**src/rtl/dot_product_sched_pkg.sv**
```systemverilog
// Shared types and helpers for the dot-product scheduler: FSM states,
// default sizes, accumulator width rule and the round-robin picker.
package dot_sched_pkg;

  typedef enum logic [1:0] {
    IDLE,
    BUSY,
    DONE
  } state_t;

  localparam int DEF_NUM_REQ = 4;
  localparam int DEF_ELEM_W  = 8;
  localparam int DEF_VEC_LEN = 3;

  // Widest requester vector the picker can scan.
  localparam int RR_MAX = 32;

  typedef struct packed {
    logic        found;
    logic [31:0] idx;
  } rr_result_t;

  // Full-precision width for a sum of vec_len products of two elem_w operands.
  function automatic int acc_width(input int elem_w, input int vec_len);
    return 2 * elem_w + $clog2(vec_len + 1);
  endfunction

  // First set bit of valid at or above ptr, wrapping at num_req.
  function automatic rr_result_t rr_pick(input logic [RR_MAX-1:0] valid,
                                         input int unsigned      ptr,
                                         input int unsigned      num_req);
    rr_result_t r;
    r.found = 1'b0;
    r.idx   = '0;
    for (int unsigned k = 0; k < RR_MAX; k++) begin
      int unsigned i;
      i = ptr + k;
      if (i >= num_req) begin
        i = i - num_req;
      end
      if (k < num_req && !r.found && valid[i[4:0]]) begin
        r.found = 1'b1;
        r.idx   = i;
      end
    end
    return r;
  endfunction

endpackage

```
**src/rtl/dot_product_sched_if.sv**
```systemverilog
// Requester-side and result-side handshake bundle of the scheduler.
// The master modport is the environment, the slave modport is the scheduler.
interface dot_product_sched_if #(
  parameter int NUM_REQ = dot_sched_pkg::DEF_NUM_REQ,
  parameter int ELEM_W  = dot_sched_pkg::DEF_ELEM_W,
  parameter int VEC_LEN = dot_sched_pkg::DEF_VEC_LEN
);

  localparam int ACC_W = dot_sched_pkg::acc_width(ELEM_W, VEC_LEN);
  localparam int ID_W  = $clog2(NUM_REQ);
  localparam int BUS_W = NUM_REQ * VEC_LEN * ELEM_W;

  logic [NUM_REQ-1:0] req_valid;
  logic [BUS_W-1:0]   req_a;
  logic [BUS_W-1:0]   req_b;
  logic [NUM_REQ-1:0] req_ready;
  logic               res_valid;
  logic               res_ready;
  logic [ACC_W-1:0]   res_data;
  logic [ID_W-1:0]    res_id;
  logic               busy;

  modport master (
    output req_valid, req_a, req_b, res_ready,
    input  req_ready, res_valid, res_data, res_id, busy
  );

  modport slave (
    input  req_valid, req_a, req_b, res_ready,
    output req_ready, res_valid, res_data, res_id, busy
  );

endinterface

```
**src/rtl/dot_product_sched_mac.sv**
```systemverilog
// Serial multiply-accumulate datapath: one element pair per enabled cycle,
// cleared at the start of each operation.
module dot_mac #(
  parameter int ELEM_W = 8,
  parameter int ACC_W  = 18
) (
  input  logic              clk,
  input  logic              resetn,
  input  logic              clr,
  input  logic              en,
  input  logic [ELEM_W-1:0] a,
  input  logic [ELEM_W-1:0] b,
  output logic [ACC_W-1:0]  acc
);

  // Clear has priority so a new operation never inherits a stale sum.
  always_ff @(posedge clk) begin
    if (!resetn) begin
      acc <= '0;
    end else if (clr) begin
      acc <= '0;
    end else if (en) begin
      acc <= acc + ACC_W'(a) * ACC_W'(b);
    end
  end

endmodule

```
**src/rtl/dot_product_sched.sv**
```systemverilog
// Round-robin scheduler sharing one serial MAC between NUM_REQ vector
// requesters; returns each dot product tagged with its requester id.
module dot_product_sched
  import dot_sched_pkg::*;
#(
  parameter int NUM_REQ = DEF_NUM_REQ,
  parameter int ELEM_W  = DEF_ELEM_W,
  parameter int VEC_LEN = DEF_VEC_LEN
) (
  input logic                clk,
  input logic                resetn,
  dot_product_sched_if.slave bus
);

  localparam int ACC_W = acc_width(ELEM_W, VEC_LEN);
  localparam int ID_W  = $clog2(NUM_REQ);
  localparam int VEC_W = VEC_LEN * ELEM_W;
  localparam int CNT_W = (VEC_LEN > 1) ? $clog2(VEC_LEN) : 1;

  localparam logic [CNT_W-1:0] LAST_CNT = CNT_W'(VEC_LEN - 1);
  localparam logic [ID_W-1:0]  LAST_ID  = ID_W'(NUM_REQ - 1);

  state_t             state_q;
  state_t             state_d;
  logic [ID_W-1:0]    ptr_q;
  logic [ID_W-1:0]    id_q;
  logic [ID_W-1:0]    winner;
  logic [CNT_W-1:0]   cnt_q;
  logic [VEC_W-1:0]   op_a_q;
  logic [VEC_W-1:0]   op_b_q;
  logic [VEC_W-1:0]   sel_a;
  logic [VEC_W-1:0]   sel_b;
  logic [RR_MAX-1:0]  valid_ext;
  logic [NUM_REQ-1:0] ready_d;
  rr_result_t         pick;
  logic               accept;
  logic               mac_en;
  logic [ACC_W-1:0]   acc;

  assign valid_ext = RR_MAX'(bus.req_valid);
  assign pick      = rr_pick(valid_ext, 32'(ptr_q), NUM_REQ);
  assign winner    = ID_W'(pick.idx);

  // Grants are suppressed while reset is asserted so req_ready reads zero.
  assign accept = resetn && (state_q == IDLE) && pick.found;
  assign mac_en = (state_q == BUSY);

  always_ff @(posedge clk) begin
    if (!resetn) begin
      state_q <= IDLE;
    end else begin
      state_q <= state_d;
    end
  end

  always_comb begin
    state_d = state_q;
    ready_d = '0;
    case (state_q)
      IDLE: begin
        if (accept) begin
          ready_d[winner] = 1'b1;
          state_d         = BUSY;
        end
      end
      BUSY: begin
        if (cnt_q == LAST_CNT) begin
          state_d = DONE;
        end
      end
      DONE: begin
        if (bus.res_ready) begin
          state_d = IDLE;
        end
      end
      default: state_d = IDLE;
    endcase
  end

  always_comb begin
    sel_a = '0;
    sel_b = '0;
    for (int i = 0; i < NUM_REQ; i++) begin
      if (winner == ID_W'(i)) begin
        sel_a = bus.req_a[i*VEC_W +: VEC_W];
        sel_b = bus.req_b[i*VEC_W +: VEC_W];
      end
    end
  end

  // Operands shift down one element per BUSY cycle so the MAC always
  // consumes the low element; cnt wraps to zero on the last element.
  always_ff @(posedge clk) begin
    if (!resetn) begin
      ptr_q  <= '0;
      id_q   <= '0;
      cnt_q  <= '0;
      op_a_q <= '0;
      op_b_q <= '0;
    end else if (accept) begin
      ptr_q  <= (winner == LAST_ID) ? '0 : winner + 1'b1;
      id_q   <= winner;
      cnt_q  <= '0;
      op_a_q <= sel_a;
      op_b_q <= sel_b;
    end else if (state_q == BUSY) begin
      op_a_q <= op_a_q >> ELEM_W;
      op_b_q <= op_b_q >> ELEM_W;
      cnt_q  <= (cnt_q == LAST_CNT) ? '0 : cnt_q + 1'b1;
    end
  end

  dot_mac #(
    .ELEM_W(ELEM_W),
    .ACC_W (ACC_W)
  ) u_mac (
    .clk   (clk),
    .resetn(resetn),
    .clr   (accept),
    .en    (mac_en),
    .a     (op_a_q[ELEM_W-1:0]),
    .b     (op_b_q[ELEM_W-1:0]),
    .acc   (acc)
  );

  assign bus.req_ready = ready_d;
  assign bus.res_valid = (state_q == DONE);
  assign bus.res_data  = acc;
  assign bus.res_id    = id_q;
  assign bus.busy      = (state_q != IDLE);

  assert property (@(posedge clk) disable iff (!resetn) $onehot0(bus.req_ready));
  assert property (@(posedge clk) disable iff (!resetn)
                   (bus.req_ready != '0) |-> (state_q == IDLE));

endmodule
```
**src/flat_wrapper.sv**
```systemverilog
// flat-port wrapper written by rule: the top's interface ports become plain ports
module dot_product_sched_flat import dot_sched_pkg::*;
#(
  parameter int NUM_REQ = DEF_NUM_REQ,
  parameter int ELEM_W  = DEF_ELEM_W,
  parameter int VEC_LEN = DEF_VEC_LEN
)
  (clk, resetn, bus_req_valid, bus_req_a, bus_req_b, bus_res_ready, bus_req_ready, bus_res_valid, bus_res_data, bus_res_id, bus_busy);
  dot_product_sched_if #(.NUM_REQ(NUM_REQ), .ELEM_W(ELEM_W), .VEC_LEN(VEC_LEN)) bus_i ();
  input logic clk;
  input logic resetn;
  input wire logic [$bits(bus_i.req_valid)-1:0] bus_req_valid;
  input wire logic [$bits(bus_i.req_a)-1:0] bus_req_a;
  input wire logic [$bits(bus_i.req_b)-1:0] bus_req_b;
  input wire logic [$bits(bus_i.res_ready)-1:0] bus_res_ready;
  output wire logic [$bits(bus_i.req_ready)-1:0] bus_req_ready;
  output wire logic [$bits(bus_i.res_valid)-1:0] bus_res_valid;
  output wire logic [$bits(bus_i.res_data)-1:0] bus_res_data;
  output wire logic [$bits(bus_i.res_id)-1:0] bus_res_id;
  output wire logic [$bits(bus_i.busy)-1:0] bus_busy;
  assign bus_i.req_valid = bus_req_valid;
  assign bus_i.req_a = bus_req_a;
  assign bus_i.req_b = bus_req_b;
  assign bus_i.res_ready = bus_res_ready;
  assign bus_req_ready = bus_i.req_ready;
  assign bus_res_valid = bus_i.res_valid;
  assign bus_res_data = bus_i.res_data;
  assign bus_res_id = bus_i.res_id;
  assign bus_busy = bus_i.busy;
  dot_product_sched #(.NUM_REQ(NUM_REQ), .ELEM_W(ELEM_W), .VEC_LEN(VEC_LEN)) u_core (.clk(clk), .resetn(resetn), .bus(bus_i));
endmodule
```
**config.mk**
```make
export PLATFORM = asap7
export DESIGN_NAME = dot_product_sched_flat
export DESIGN_NICKNAME = d
export VERILOG_FILES = /design/src/rtl/dot_product_sched_pkg.sv /design/src/rtl/dot_product_sched_if.sv /design/src/rtl/dot_product_sched_mac.sv /design/src/rtl/dot_product_sched.sv /design/src/flat_wrapper.sv
export SDC_FILE = /design/constraint.sdc
export NUM_CORES = 1
export LEC_CHECK = 0
export BUFFER_PORTS_ARGS = -buffer_cell BUFx3_ASAP7_75t_R
export CORE_MARGIN = 1.5
export CORE_UTILIZATION = 45
export CORNER = BC
export CTS_CLUSTER_DIAMETER = 10
export CTS_CLUSTER_SIZE = 30
export DETAILED_ROUTE_END_ITERATION = 10
export PLACE_DENSITY = 0.71
export SLEW_MARGIN = 20
export SYNTH_ARGS = -nofsm -noshare
export SYNTH_HDL_FRONTEND = slang
export SYNTH_SLANG_ARGS = --single-unit
export TNS_END_PERCENT = 5
```
**constraint.sdc**
```tcl
# times in ps, capacitances in fF
create_clock -name clk -period 650 [get_ports clk]
set_input_delay 0 -clock clk [delete_from_list [all_inputs] [get_ports clk]]
set_output_delay 0 -clock clk [all_outputs]
set_load 5 [all_outputs]
```
==> flow_summary.json, run 1 <==
{
  "fin_tns_setup_ps": 0,
  "final_max_slew_viol_count": 0,
  "cts_buffers": 9,
  "fmax_mhz": 2080,
  "final_util_pct": 59.1,
  "cts_tree": "done",
  "final_common_cell": "BUFx3",
  "dp.cells": 1246,
  "ys.flop_type": "DFFHQNx1",
  "clock-root-buffer": "BUFx4",
  "cp-start-kind": "flop",
  "rows": 57,
  "p_switching_w": 0.000362,
  "initial_utilization_pct": 45.9,
  "period_share_pct": 74.1,
  "rr_worst_depth": 15,
  "antennaDiodeCount": 0,
  "hold_start": "bus_req_a[53]",
  "grt_first_pass_wirelength_um": 4560,
  "min_path_cells": 4,
  "grt_pass1_vias": 9224,
  "max_cap_viol_count": 0,
  "ios": 225,
  "cts_resized": 0,
  "syn_area_um2": 110,
  "areaGrowthSynthToFinish_pct": 28.9,
  "yosysSeqAreaShare_pct": 19.6,
  "outcome": "finished, final reports clean",
  "holdBufCountCts": 150,
  "drt-initial-drc-count": 192,
  "synth-seq-cells": 74,
  "clock_skew_ps": 5.71,
  "p_int_w": 0.000567,
  "groute.usage.overall_pct": 10.1,
  "hold_path_end": "u_core.op_a_q[5]$_SDFFE_PN0P_",
  "crit_type": "reg -> reg",
  "endpoint_kind": "flop",
  "die_h_um": 18.7,
  "nFillCells": 1291,
  "combPwrFrac_pct": 57.0,
  "instances_no_fill": 1417,
  "hold_viol": 0,
  "cts_setup_buffers": 0,
  "synth_top_area_share_pct": 19.6,
  "grt_max_degree": 89,
  "gp_congestion": 0.567,
  "synth_area_leaders": "DFFHQNx1, AND2x2, FAx1, OR3x1, XNOR2x2",
  "cp.arrival_ps": 524,
  "drc": 0,
  "portBuffers": 224,
  "syn_nets": 1221,
  "rrSetupSlack_ps": 168,
  "relSlewSlack_pct": 32.9,
  "cts.sinks": 74,
  "routed_wl_um": 2910,
  "setup_viol": 0,
  "clkPwrFrac_pct": 15.3,
  "clk_path_buf_depth": 2,
  "die_w_um": 18.7,
  "power_density_nw_per_um2": 6540,
  "finalCriticalPeriod_ps": 482,
  "setup_slack_ps": 168,
  "synth_cell_type_count": 33,
  "synth_top_area_cell": "DFFHQNx1",
  "crit_start": "u_core.op_b_q[7]$_SDFFE_PN0P_",
  "post-place-ws_ps": 164,
  "layout_common_cells": "BUFx3, AND2x2, BUFx2",
  "dieArea_um2": 348,
  "tightest_slew_ps": 215,
  "layout-drive-gt1-share_pct": 56.3,
  "syn_area_per_cell_um2": 0.113,
  "viasPerCell": 6.77,
  "switching_share_pct": 38.9,
  "gr-total-overflow": 0,
  "crit_required_ps": 692,
  "path_clk_slew_ps": 21,
  "avgRoutedWirePerCell_um": 2.05,
  "rsz0062_at_grt": "false",
  "yosysWarnings": 1,
  "core_area_um2": 240,
  "dr.pass1.iters": 6,
  "vias": 9598,
  "r2r_start": "u_core.op_b_q[7]$_SDFFE_PN0P_",
  "crit_fanout": 10,
  "netlist_instances": 975,
  "synth-async-reset-ratio_pct": 0,
  "layout.nets": 1544,
  "drtAntennaViolNets": 0,
  "r2r-end": "u_core.u_mac.acc[15]$_SDFFE_PP0P_",
  "ir_drop_mv": 2.55,
  "htree_levels": 3,
  "dpl.hpwl_um": 2230,
  "leakagePower_nw": 104,
  "clkLatencyLatePin_ps": 52,
  "hp-class": "in -> reg",
  "seq_power_share_pct": 27.7
}
[worst max path at each step]
stage	slack, ps	cells past startpoint	end
after global placement	166	15	u_core.u_mac.acc[15]$_SDFFE_PP0P_
after detailed placement	164	15	u_core.u_mac.acc[15]$_SDFFE_PP0P_
after floorplan	199	16	u_core.u_mac.acc[15]$_SDFFE_PP0P_
after CTS	167	15	u_core.u_mac.acc[15]$_SDFFE_PP0P_
final	168	15	u_core.u_mac.acc[15]$_SDFFE_PP0P_
after global routing	148	15	u_core.u_mac.acc[15]$_SDFFE_PP0P_
[flip-flops by register name, summed over array words and instances (netlist names)]
| register | count |
|---|---|
| u_core.op_a_q | 24 |
| u_core.op_b_q | 24 |
| u_core.ptr_q | 2 |
| u_core.bus.res_id | 2 |
| u_core.state_q | 2 |
| u_core.cnt_q | 2 |
| u_core.u_mac.acc | 18 |
[cells in the mapped netlist (5+ instances only)]
master and n:
AND2x2 207, INVx1 103, OR3x1 101, DFFHQNx1 74, BUFx2 66, NOR2x1 52, AO32x1 49, FAx1 47
XNOR2x2 40, AO21x1 38, OAI22x1 31, OR2x2 31, NAND2x1 29, AND3x1 19, MAJx2 15, OA211x2 14
XOR2x2 11, OA21x2 9, BUFx3 7, OAI21x1 6, AO22x1 5
[metrics by stage]
step | total power (W) | hold slack, ps | area (um^2)
after floorplan | 0.000676 | 16.1 | 110
after global placement | 0.000743 | 29.1 | 128
after detailed placement | 0.000746 | 29.1 | 128
after CTS | 0.000926 | 0.0762 | 142
after global routing | 0.000960 | 0.0526 | 142
final | 0.000929 | 1.13 | 142
[critical path: stages (launching register included)]
cell,delay (ps)
DFFHQNx1,73
NOR2x1,25
FAx1,39
INVx1,15
FAx1,39
INVx1,14
FAx1,31
INVx1,13
FAx1,80
OR2x2,29
MAJx2,19
OA211x2,28
OAI21x1,8
AO22x1,20
XNOR2x2,21
OA211x2,18
[cell families after synthesis]
group | after synthesis | synth area share (%)
adder cells (fa/ha/maj) | 62 | 10.5
buffers and inverters | 176 | 9.01
AND/OR/NAND/NOR | 446 | 35.5
flip-flops | 74 | 19.6
XOR/XNOR | 52 | 7.58
AO/OA/AOI/OAI | 165 | 17.8
[routing by layer]
metal	global-route usage (%)	wire, um
M2	21.3	1000
M3	19.1	1320
M4	6.04	421
M5	3.17	163
M6	0	0
M7	0	0
[area by class of cell]
cell class,count,area [um^2],area share [%]
Sequential cell,74,21.6,15.2
Tap cell,114,3.32,2.34
Clock buffer,10,1.36,0.955
Multi-Input combinational cell,725,78.8,55.5
Inverter,103,4.51,3.17
Clock inverter,6,1.08,0.760
Timing Repair Buffer,385,31.4,22.1
[power groups by stage]
stage / Combinational, W / Sequential (W) / Clock (W)
after floorplan: 0.000441 / 0.000234 / 0
after global placement: 0.000480 / 0.000263 / 0
after detailed placement: 0.000482 / 0.000264 / 0
after CTS: 0.000527 / 0.000257 / 0.000143
after global routing: 0.000553 / 0.000259 / 0.000148
final: 0.000530 / 0.000257 / 0.000142
No activity file was read; power rests on OpenSTA's default activity.
==> run 2: changes to the inputs <==
clock period = 510 ps   (was 650 ps; I/O delays follow)
==> run 2 against run 1 <==
Via count is 0.29% lower. Combinational power increased by 31%. Critical endpoint unchanged. Global-route usage barely moved. Non-clock buffer count increased by 1. Final cell count stayed put. Fmax rose by 4.0%. Sequential cell count stayed put. Utilization fell by 0.079 points. Total power increased by 25%. Critical path depth unchanged. Largest cell class unchanged. Worst hold slack improved by 0.057 ps.
==> flow_summary.json, run 2 (same netlist as run 1, synthesis figures left out) <==
{
  "die_h_um": 18.7,
  "p_switching_w": 0.000445,
  "layout.nets": 1545,
  "cts_tree": "done",
  "crit_top_cell": "FAx1",
  "combPwrFrac_pct": 59.9,
  "cpPeakStageDelay_ps": 73,
  "rsz0062_at_grt": "false",
  "final_util_pct": 59.1,
  "layout-drive-gt1-share_pct": 56.3,
  "p_total_w": 0.00116,
  "vias": 9570,
  "clkPwrFrac_pct": 12.6,
  "switching_share_pct": 38.3,
  "die_w_um": 18.7,
  "hold_viol": 0,
  "routed_wl_um": 2910,
  "gp_congestion": 0.558,
  "hp-class": "in -> reg",
  "outcome": "finished, final reports clean",
  "ios": 225,
  "dr.pass1.iters": 4,
  "cts_buffers": 9,
  "seq_power_share_pct": 27.5,
  "final_max_slew_viol_count": 0,
  "relSlewSlack_pct": 46.3,
  "rows": 57,
  "dpl.hpwl_um": 2270,
  "clock-root-buffer": "BUFx4",
  "grt_first_pass_wirelength_um": 4530,
  "fmax_mhz": 2160,
  "crit_required_ps": 550,
  "hold_ws_ps": 1.18,
  "antennaDiodeCount": 0,
  "avgRoutedWirePerCell_um": 2.05,
  "cp.arrival_ps": 504,
  "crit_fanout": 10,
  "path_clk_slew_ps": 18,
  "final_common_cell": "BUFx3",
  "core_area_um2": 240,
  "dieArea_um2": 348,
  "clk_path_buf_depth": 2,
  "cp_slowest_cell": "FAx1",
  "cp-start-kind": "flop",
  "cts_setup_buffers": 0,
  "viasPerCell": 6.75,
  "setup_viol": 0,
  "drc": 0,
  "crit_type": "reg -> reg",
  "multi_input_comb_area_um2": 78.8,
  "fin_tns_setup_ps": 0,
  "path_cells": "NOR2x1, FAx1, INVx1, FAx1, INVx1, FAx1, INVx1, FAx1, XOR2x2, NAND2x1, OA211x2, OAI21x1, AO22x1, XNOR2x2, OA211x2",
  "nFillCells": 1277,
  "gr-total-overflow": 0,
  "power_density_nw_per_um2": 8180,
  "grt_max_degree": 99,
  "layout_common_cells": "BUFx3, AND2x2, BUFx2",
  "htree_levels": 3,
  "tightest_slew_ps": 172,
  "drtAntennaViolNets": 0,
  "endpoint_kind": "flop",
  "seq_area_um2": 21.6,
  "drt-initial-drc-count": 141,
  "clock_skew_ps": 3.21,
  "p_int_w": 0.000716,
  "clkLatencyLatePin_ps": 49,
  "finalCriticalPeriod_ps": 463,
  "portBuffers": 224,
  "max_cap_viol_count": 0,
  "initial_utilization_pct": 45.9,
  "period_share_pct": 90.8,
  "areaGrowthSynthToFinish_pct": 28.7,
  "leakagePower_nw": 105,
  "cts.sinks": 74,
  "groute.usage.overall_pct": 10.1,
  "ir_drop_mv": 2.46,
  "reg_top3": "u_core.op_a_q: 24 flops, u_core.op_b_q: 24 flops, u_core.u_mac.acc: 18 flops",
  "grt_pass1_vias": 9197
}
## run 2: per-stage QoR
step,setup WS (ps),std cells,instance area (um^2)
floorplan,59.2,975,110
global placement,50.1,1255,129
detailed placement,43.5,1255,129
CTS,46.9,1412,141
global route,28.3,1417,142
finish,46.8,1417,142
## run 2: cell type report
class,instances,share of cell area (%)
clock buffer,11,0.863
tap,114,2.34
inverter,103,3.18
clock inverter,4,0.226
multi-input combinational,725,55.5
sequential,74,15.2
timing repair buffer,386,22.6
## run 2: worst max-delay path: cells and delay by family, from the launching register on
kind	cells	cell delay (ps)
xor gates and xnor gates	2	55
adders and majority gates	4	167
DFF	1	72
AOI/OAI and AO/OA	4	73
and+or+nand+nor	2	41
buffers and inverters	3	43
## run 2: final timing paths
check                                    startpoint                                end  slack [ps]  depth (start not counted)
hold / removal                        bus_req_b[35]     u_core.op_b_q[11]$_SDFFE_PN0P_           1                          4
setup reg to reg      u_core.op_b_q[7]$_SDFFE_PN0P_  u_core.u_mac.acc[15]$_SDFFE_PP0P_          47                         15
hold reg to reg   u_core.bus.res_id[0]$_SDFFE_PN0P_  u_core.bus.res_id[0]$_SDFFE_PN0P_          45                          2
setup / recovery      u_core.op_b_q[7]$_SDFFE_PN0P_  u_core.u_mac.acc[15]$_SDFFE_PP0P_          47                         15
## run 2: what timing repair did
action,4_1_cts,5_1_grt
endpoints found under the hold margin,53,2
hold buffers,142,3
gates resized for setup,0,0
## run 2: power groups by stage
stage,registers [W],logic (W),clock network [W]
after floorplan,0.000299,0.000562,0
after global placement,0.000327,0.000637,0
after detailed placement,0.000328,0.000640,0
after CTS,0.000320,0.000692,0.000147
after global routing,0.000322,0.000724,0.000153
final,0.000320,0.000695,0.000146
## run 2: routing by layer
metal | vias up | routed length [um] | GRT usage [%]
M7 | - | 0 | 0
M6 | 0 | 0 | 0
M5 | 2 | 190 | 4.07
M4 | 143 | 397 | 5.25
M3 | 580 | 1290 | 18.6
M2 | 5064 | 1020 | 21.8
M1 | 3781 | - | -
==> run 3: changes to the inputs <==
MAX_ROUTING_LAYER = M5   (was unset)
==> run 3 against run 2 <==
Clock skew fell by 0.31 ps. Final area is 0.97% higher. Worst hold slack improved by 0.61 ps. Utilization increased by 0.57 points. First-iteration DRC count up 61%. Fmax decreased by 0.42%. Non-clock buffer count rose by 4. Setup slack lost 2.0 ps. Final cell count grew 0.35%. Register-to-register slack got worse by 2 ps.
==> flow_summary.json, run 3 (same netlist as run 1, synthesis figures left out) <==
{
  "leakagePower_nw": 106,
  "max_cap_viol_count": 0,
  "cts_setup_buffers": 0,
  "ir_drop_mv": 3.00,
  "portBuffers": 224,
  "dp.cells": 1255,
  "layout.nets": 1549,
  "core_area_um2": 240,
  "areaGrowthSynthToFinish_pct": 29.9,
  "seq_area_um2": 21.6,
  "clock-root-buffer": "BUFx4",
  "dpl.hpwl_um": 2260,
  "cp_slowest_cell": "FAx1",
  "cp-start-kind": "flop",
  "setup_viol": 0,
  "multi_input_comb_area_um2": 78.8,
  "cts.sinks": 74,
  "final_max_slew_viol_count": 0,
  "clk_path_buf_depth": 2,
  "period_share_pct": 91.2,
  "reg_top3": "u_core.op_a_q: 24 flops, u_core.op_b_q: 24 flops, u_core.u_mac.acc: 18 flops",
  "cts_tree": "done",
  "htree_levels": 3,
  "rows": 57,
  "path_buf_inv": 3,
  "crit_top_cell": "FAx1",
  "die_h_um": 18.7,
  "gp_congestion": 0.615,
  "clock_skew_ps": 2.89,
  "layout-drive-gt1-share_pct": 56.5,
  "vias": 9499,
  "instances_no_fill": 1422,
  "avgRoutedWirePerCell_um": 2.04,
  "power_density_nw_per_um2": 8650,
  "dpl_cell_area_um2": 129,
  "cpPeakStageDelay_ps": 74,
  "fmax_mhz": 2150,
  "clkLatencyLatePin_ps": 49,
  "cp.arrival_ps": 506,
  "groute.usage.overall_pct": 13.1,
  "gr-total-overflow": 0,
  "drtAntennaViolNets": 0,
  "hold_ws_ps": 1.80,
  "finalCriticalPeriod_ps": 465,
  "crit_required_ps": 551,
  "stdcell_area_um2": 143,
  "outcome": "finished, final reports clean",
  "dieArea_um2": 348,
  "path_cells": "NOR2x1, FAx1, INVx1, FAx1, INVx1, FAx1, INVx1, FAx1, XOR2x2, NAND2x1, OA211x2, OAI21x1, AO22x1, XNOR2x2, OA211x2",
  "crit_type": "reg -> reg",
  "grt_first_pass_wirelength_um": 4560,
  "cts_buffers": 9,
  "fin_tns_setup_ps": 0,
  "tightest_slew_ps": 164,
  "routed_wl_um": 2900,
  "dr.pass1.iters": 4,
  "grt_max_degree": 99,
  "viasPerCell": 6.68,
  "post-place-ws_ps": 42.0,
  "layout_common_cells": "BUFx3, AND2x2, BUFx2",
  "setup_slack_ps": 44.8,
  "drc": 0,
  "final_common_cell": "BUFx3",
  "hp-class": "in -> reg",
  "crit_family": "adder cells",
  "die_w_um": 18.7,
  "nFillCells": 1274,
  "initial_utilization_pct": 45.9,
  "hold_viol": 0,
  "crit_fanout": 10,
  "rsz0062_at_grt": "false",
  "grt_pass1_vias": 9262,
  "relSlewSlack_pct": 48.9,
  "endpoint_kind": "flop",
  "antennaDiodeCount": 0,
  "path_clk_slew_ps": 18,
  "drt-initial-drc-count": 227,
  "ios": 225
}
run 3: cell types whose count changed in the layout (fill, tap and decap cells not counted):
cell / before / now
BUFx24: 0 / 2
BUFx4f: 0 / 1
INVx5: 1 / 0
BUFx16f: 2 / 1
BUFx12: 1 / 3
BUFx2: 146 / 150
INVx3: 3 / 0
BUFx12f: 0 / 1
run 3: repair_timing:
action | CTS | global route
hold buffers | 147 | 2
endpoints found under the hold margin | 53 | 1
gates resized for setup | 0 | 0
run 3: worst paths after layout:
path / cells after the start / from / slack (ps) / to
max: 15 / u_core.op_b_q[7]$_SDFFE_PN0P_ / 45 / u_core.u_mac.acc[15]$_SDFFE_PP0P_
min: 4 / bus_req_a[29] / 2 / u_core.op_a_q[5]$_SDFFE_PN0P_
max reg2reg: 15 / u_core.op_b_q[7]$_SDFFE_PN0P_ / 45 / u_core.u_mac.acc[15]$_SDFFE_PP0P_
min reg2reg: 2 / u_core.bus.res_id[0]$_SDFFE_PN0P_ / 44 / u_core.bus.res_id[0]$_SDFFE_PN0P_
run 3: metrics by stage:
stage / util, % / power (W)
final: 59.6 / 0.00124
after global routing: 59.6 / 0.00128
after global placement: 53.8 / 0.000964
after detailed placement: 53.8 / 0.000967
after CTS: 59.3 / 0.00124
after floorplan: - / 0.000861
run 3: metal layers:
layer / wire [um] / track usage [%] / share of wire, %
M3: 1300 / 18.5 / 45
M6: 0 / - / 0
M5: 171 / 3.50 / 5.9
M4: 382 / 5.06 / 13
M7: 0 / - / 0
M2: 1050 / 22.4 / 36
run 3: area by class of cell:
type,instances,share of cell area [%]
Tap cell,114,2.32
Sequential cell,74,15.1
Inverter,103,3.15
Timing Repair Buffer,390,22.6
Clock buffer,16,1.87
Multi-Input combinational cell,725,55.0
run 3: power breakdown:
group	internal (W)	switching, W	total [W]
combinational	0.000384	0.000311	0.000695
sequential	0.000269	0.0000501	0.000319
clock	0.000141	0.0000836	0.000224
total	0.000794	0.000445	0.00124
run 3: worst register-to-register path, delay by kind of cell (launching register included):
| family | cells | stage delay, ps |
|---|---|---|
| AOI/OAI and AO/OA | 4 | 73 |
| xor gates and xnor gates | 2 | 56 |
| adders and majority gates | 4 | 170 |
| buffers and inverters | 3 | 45 |
| DFF | 1 | 72 |
| and+or+nand+nor | 2 | 42 |
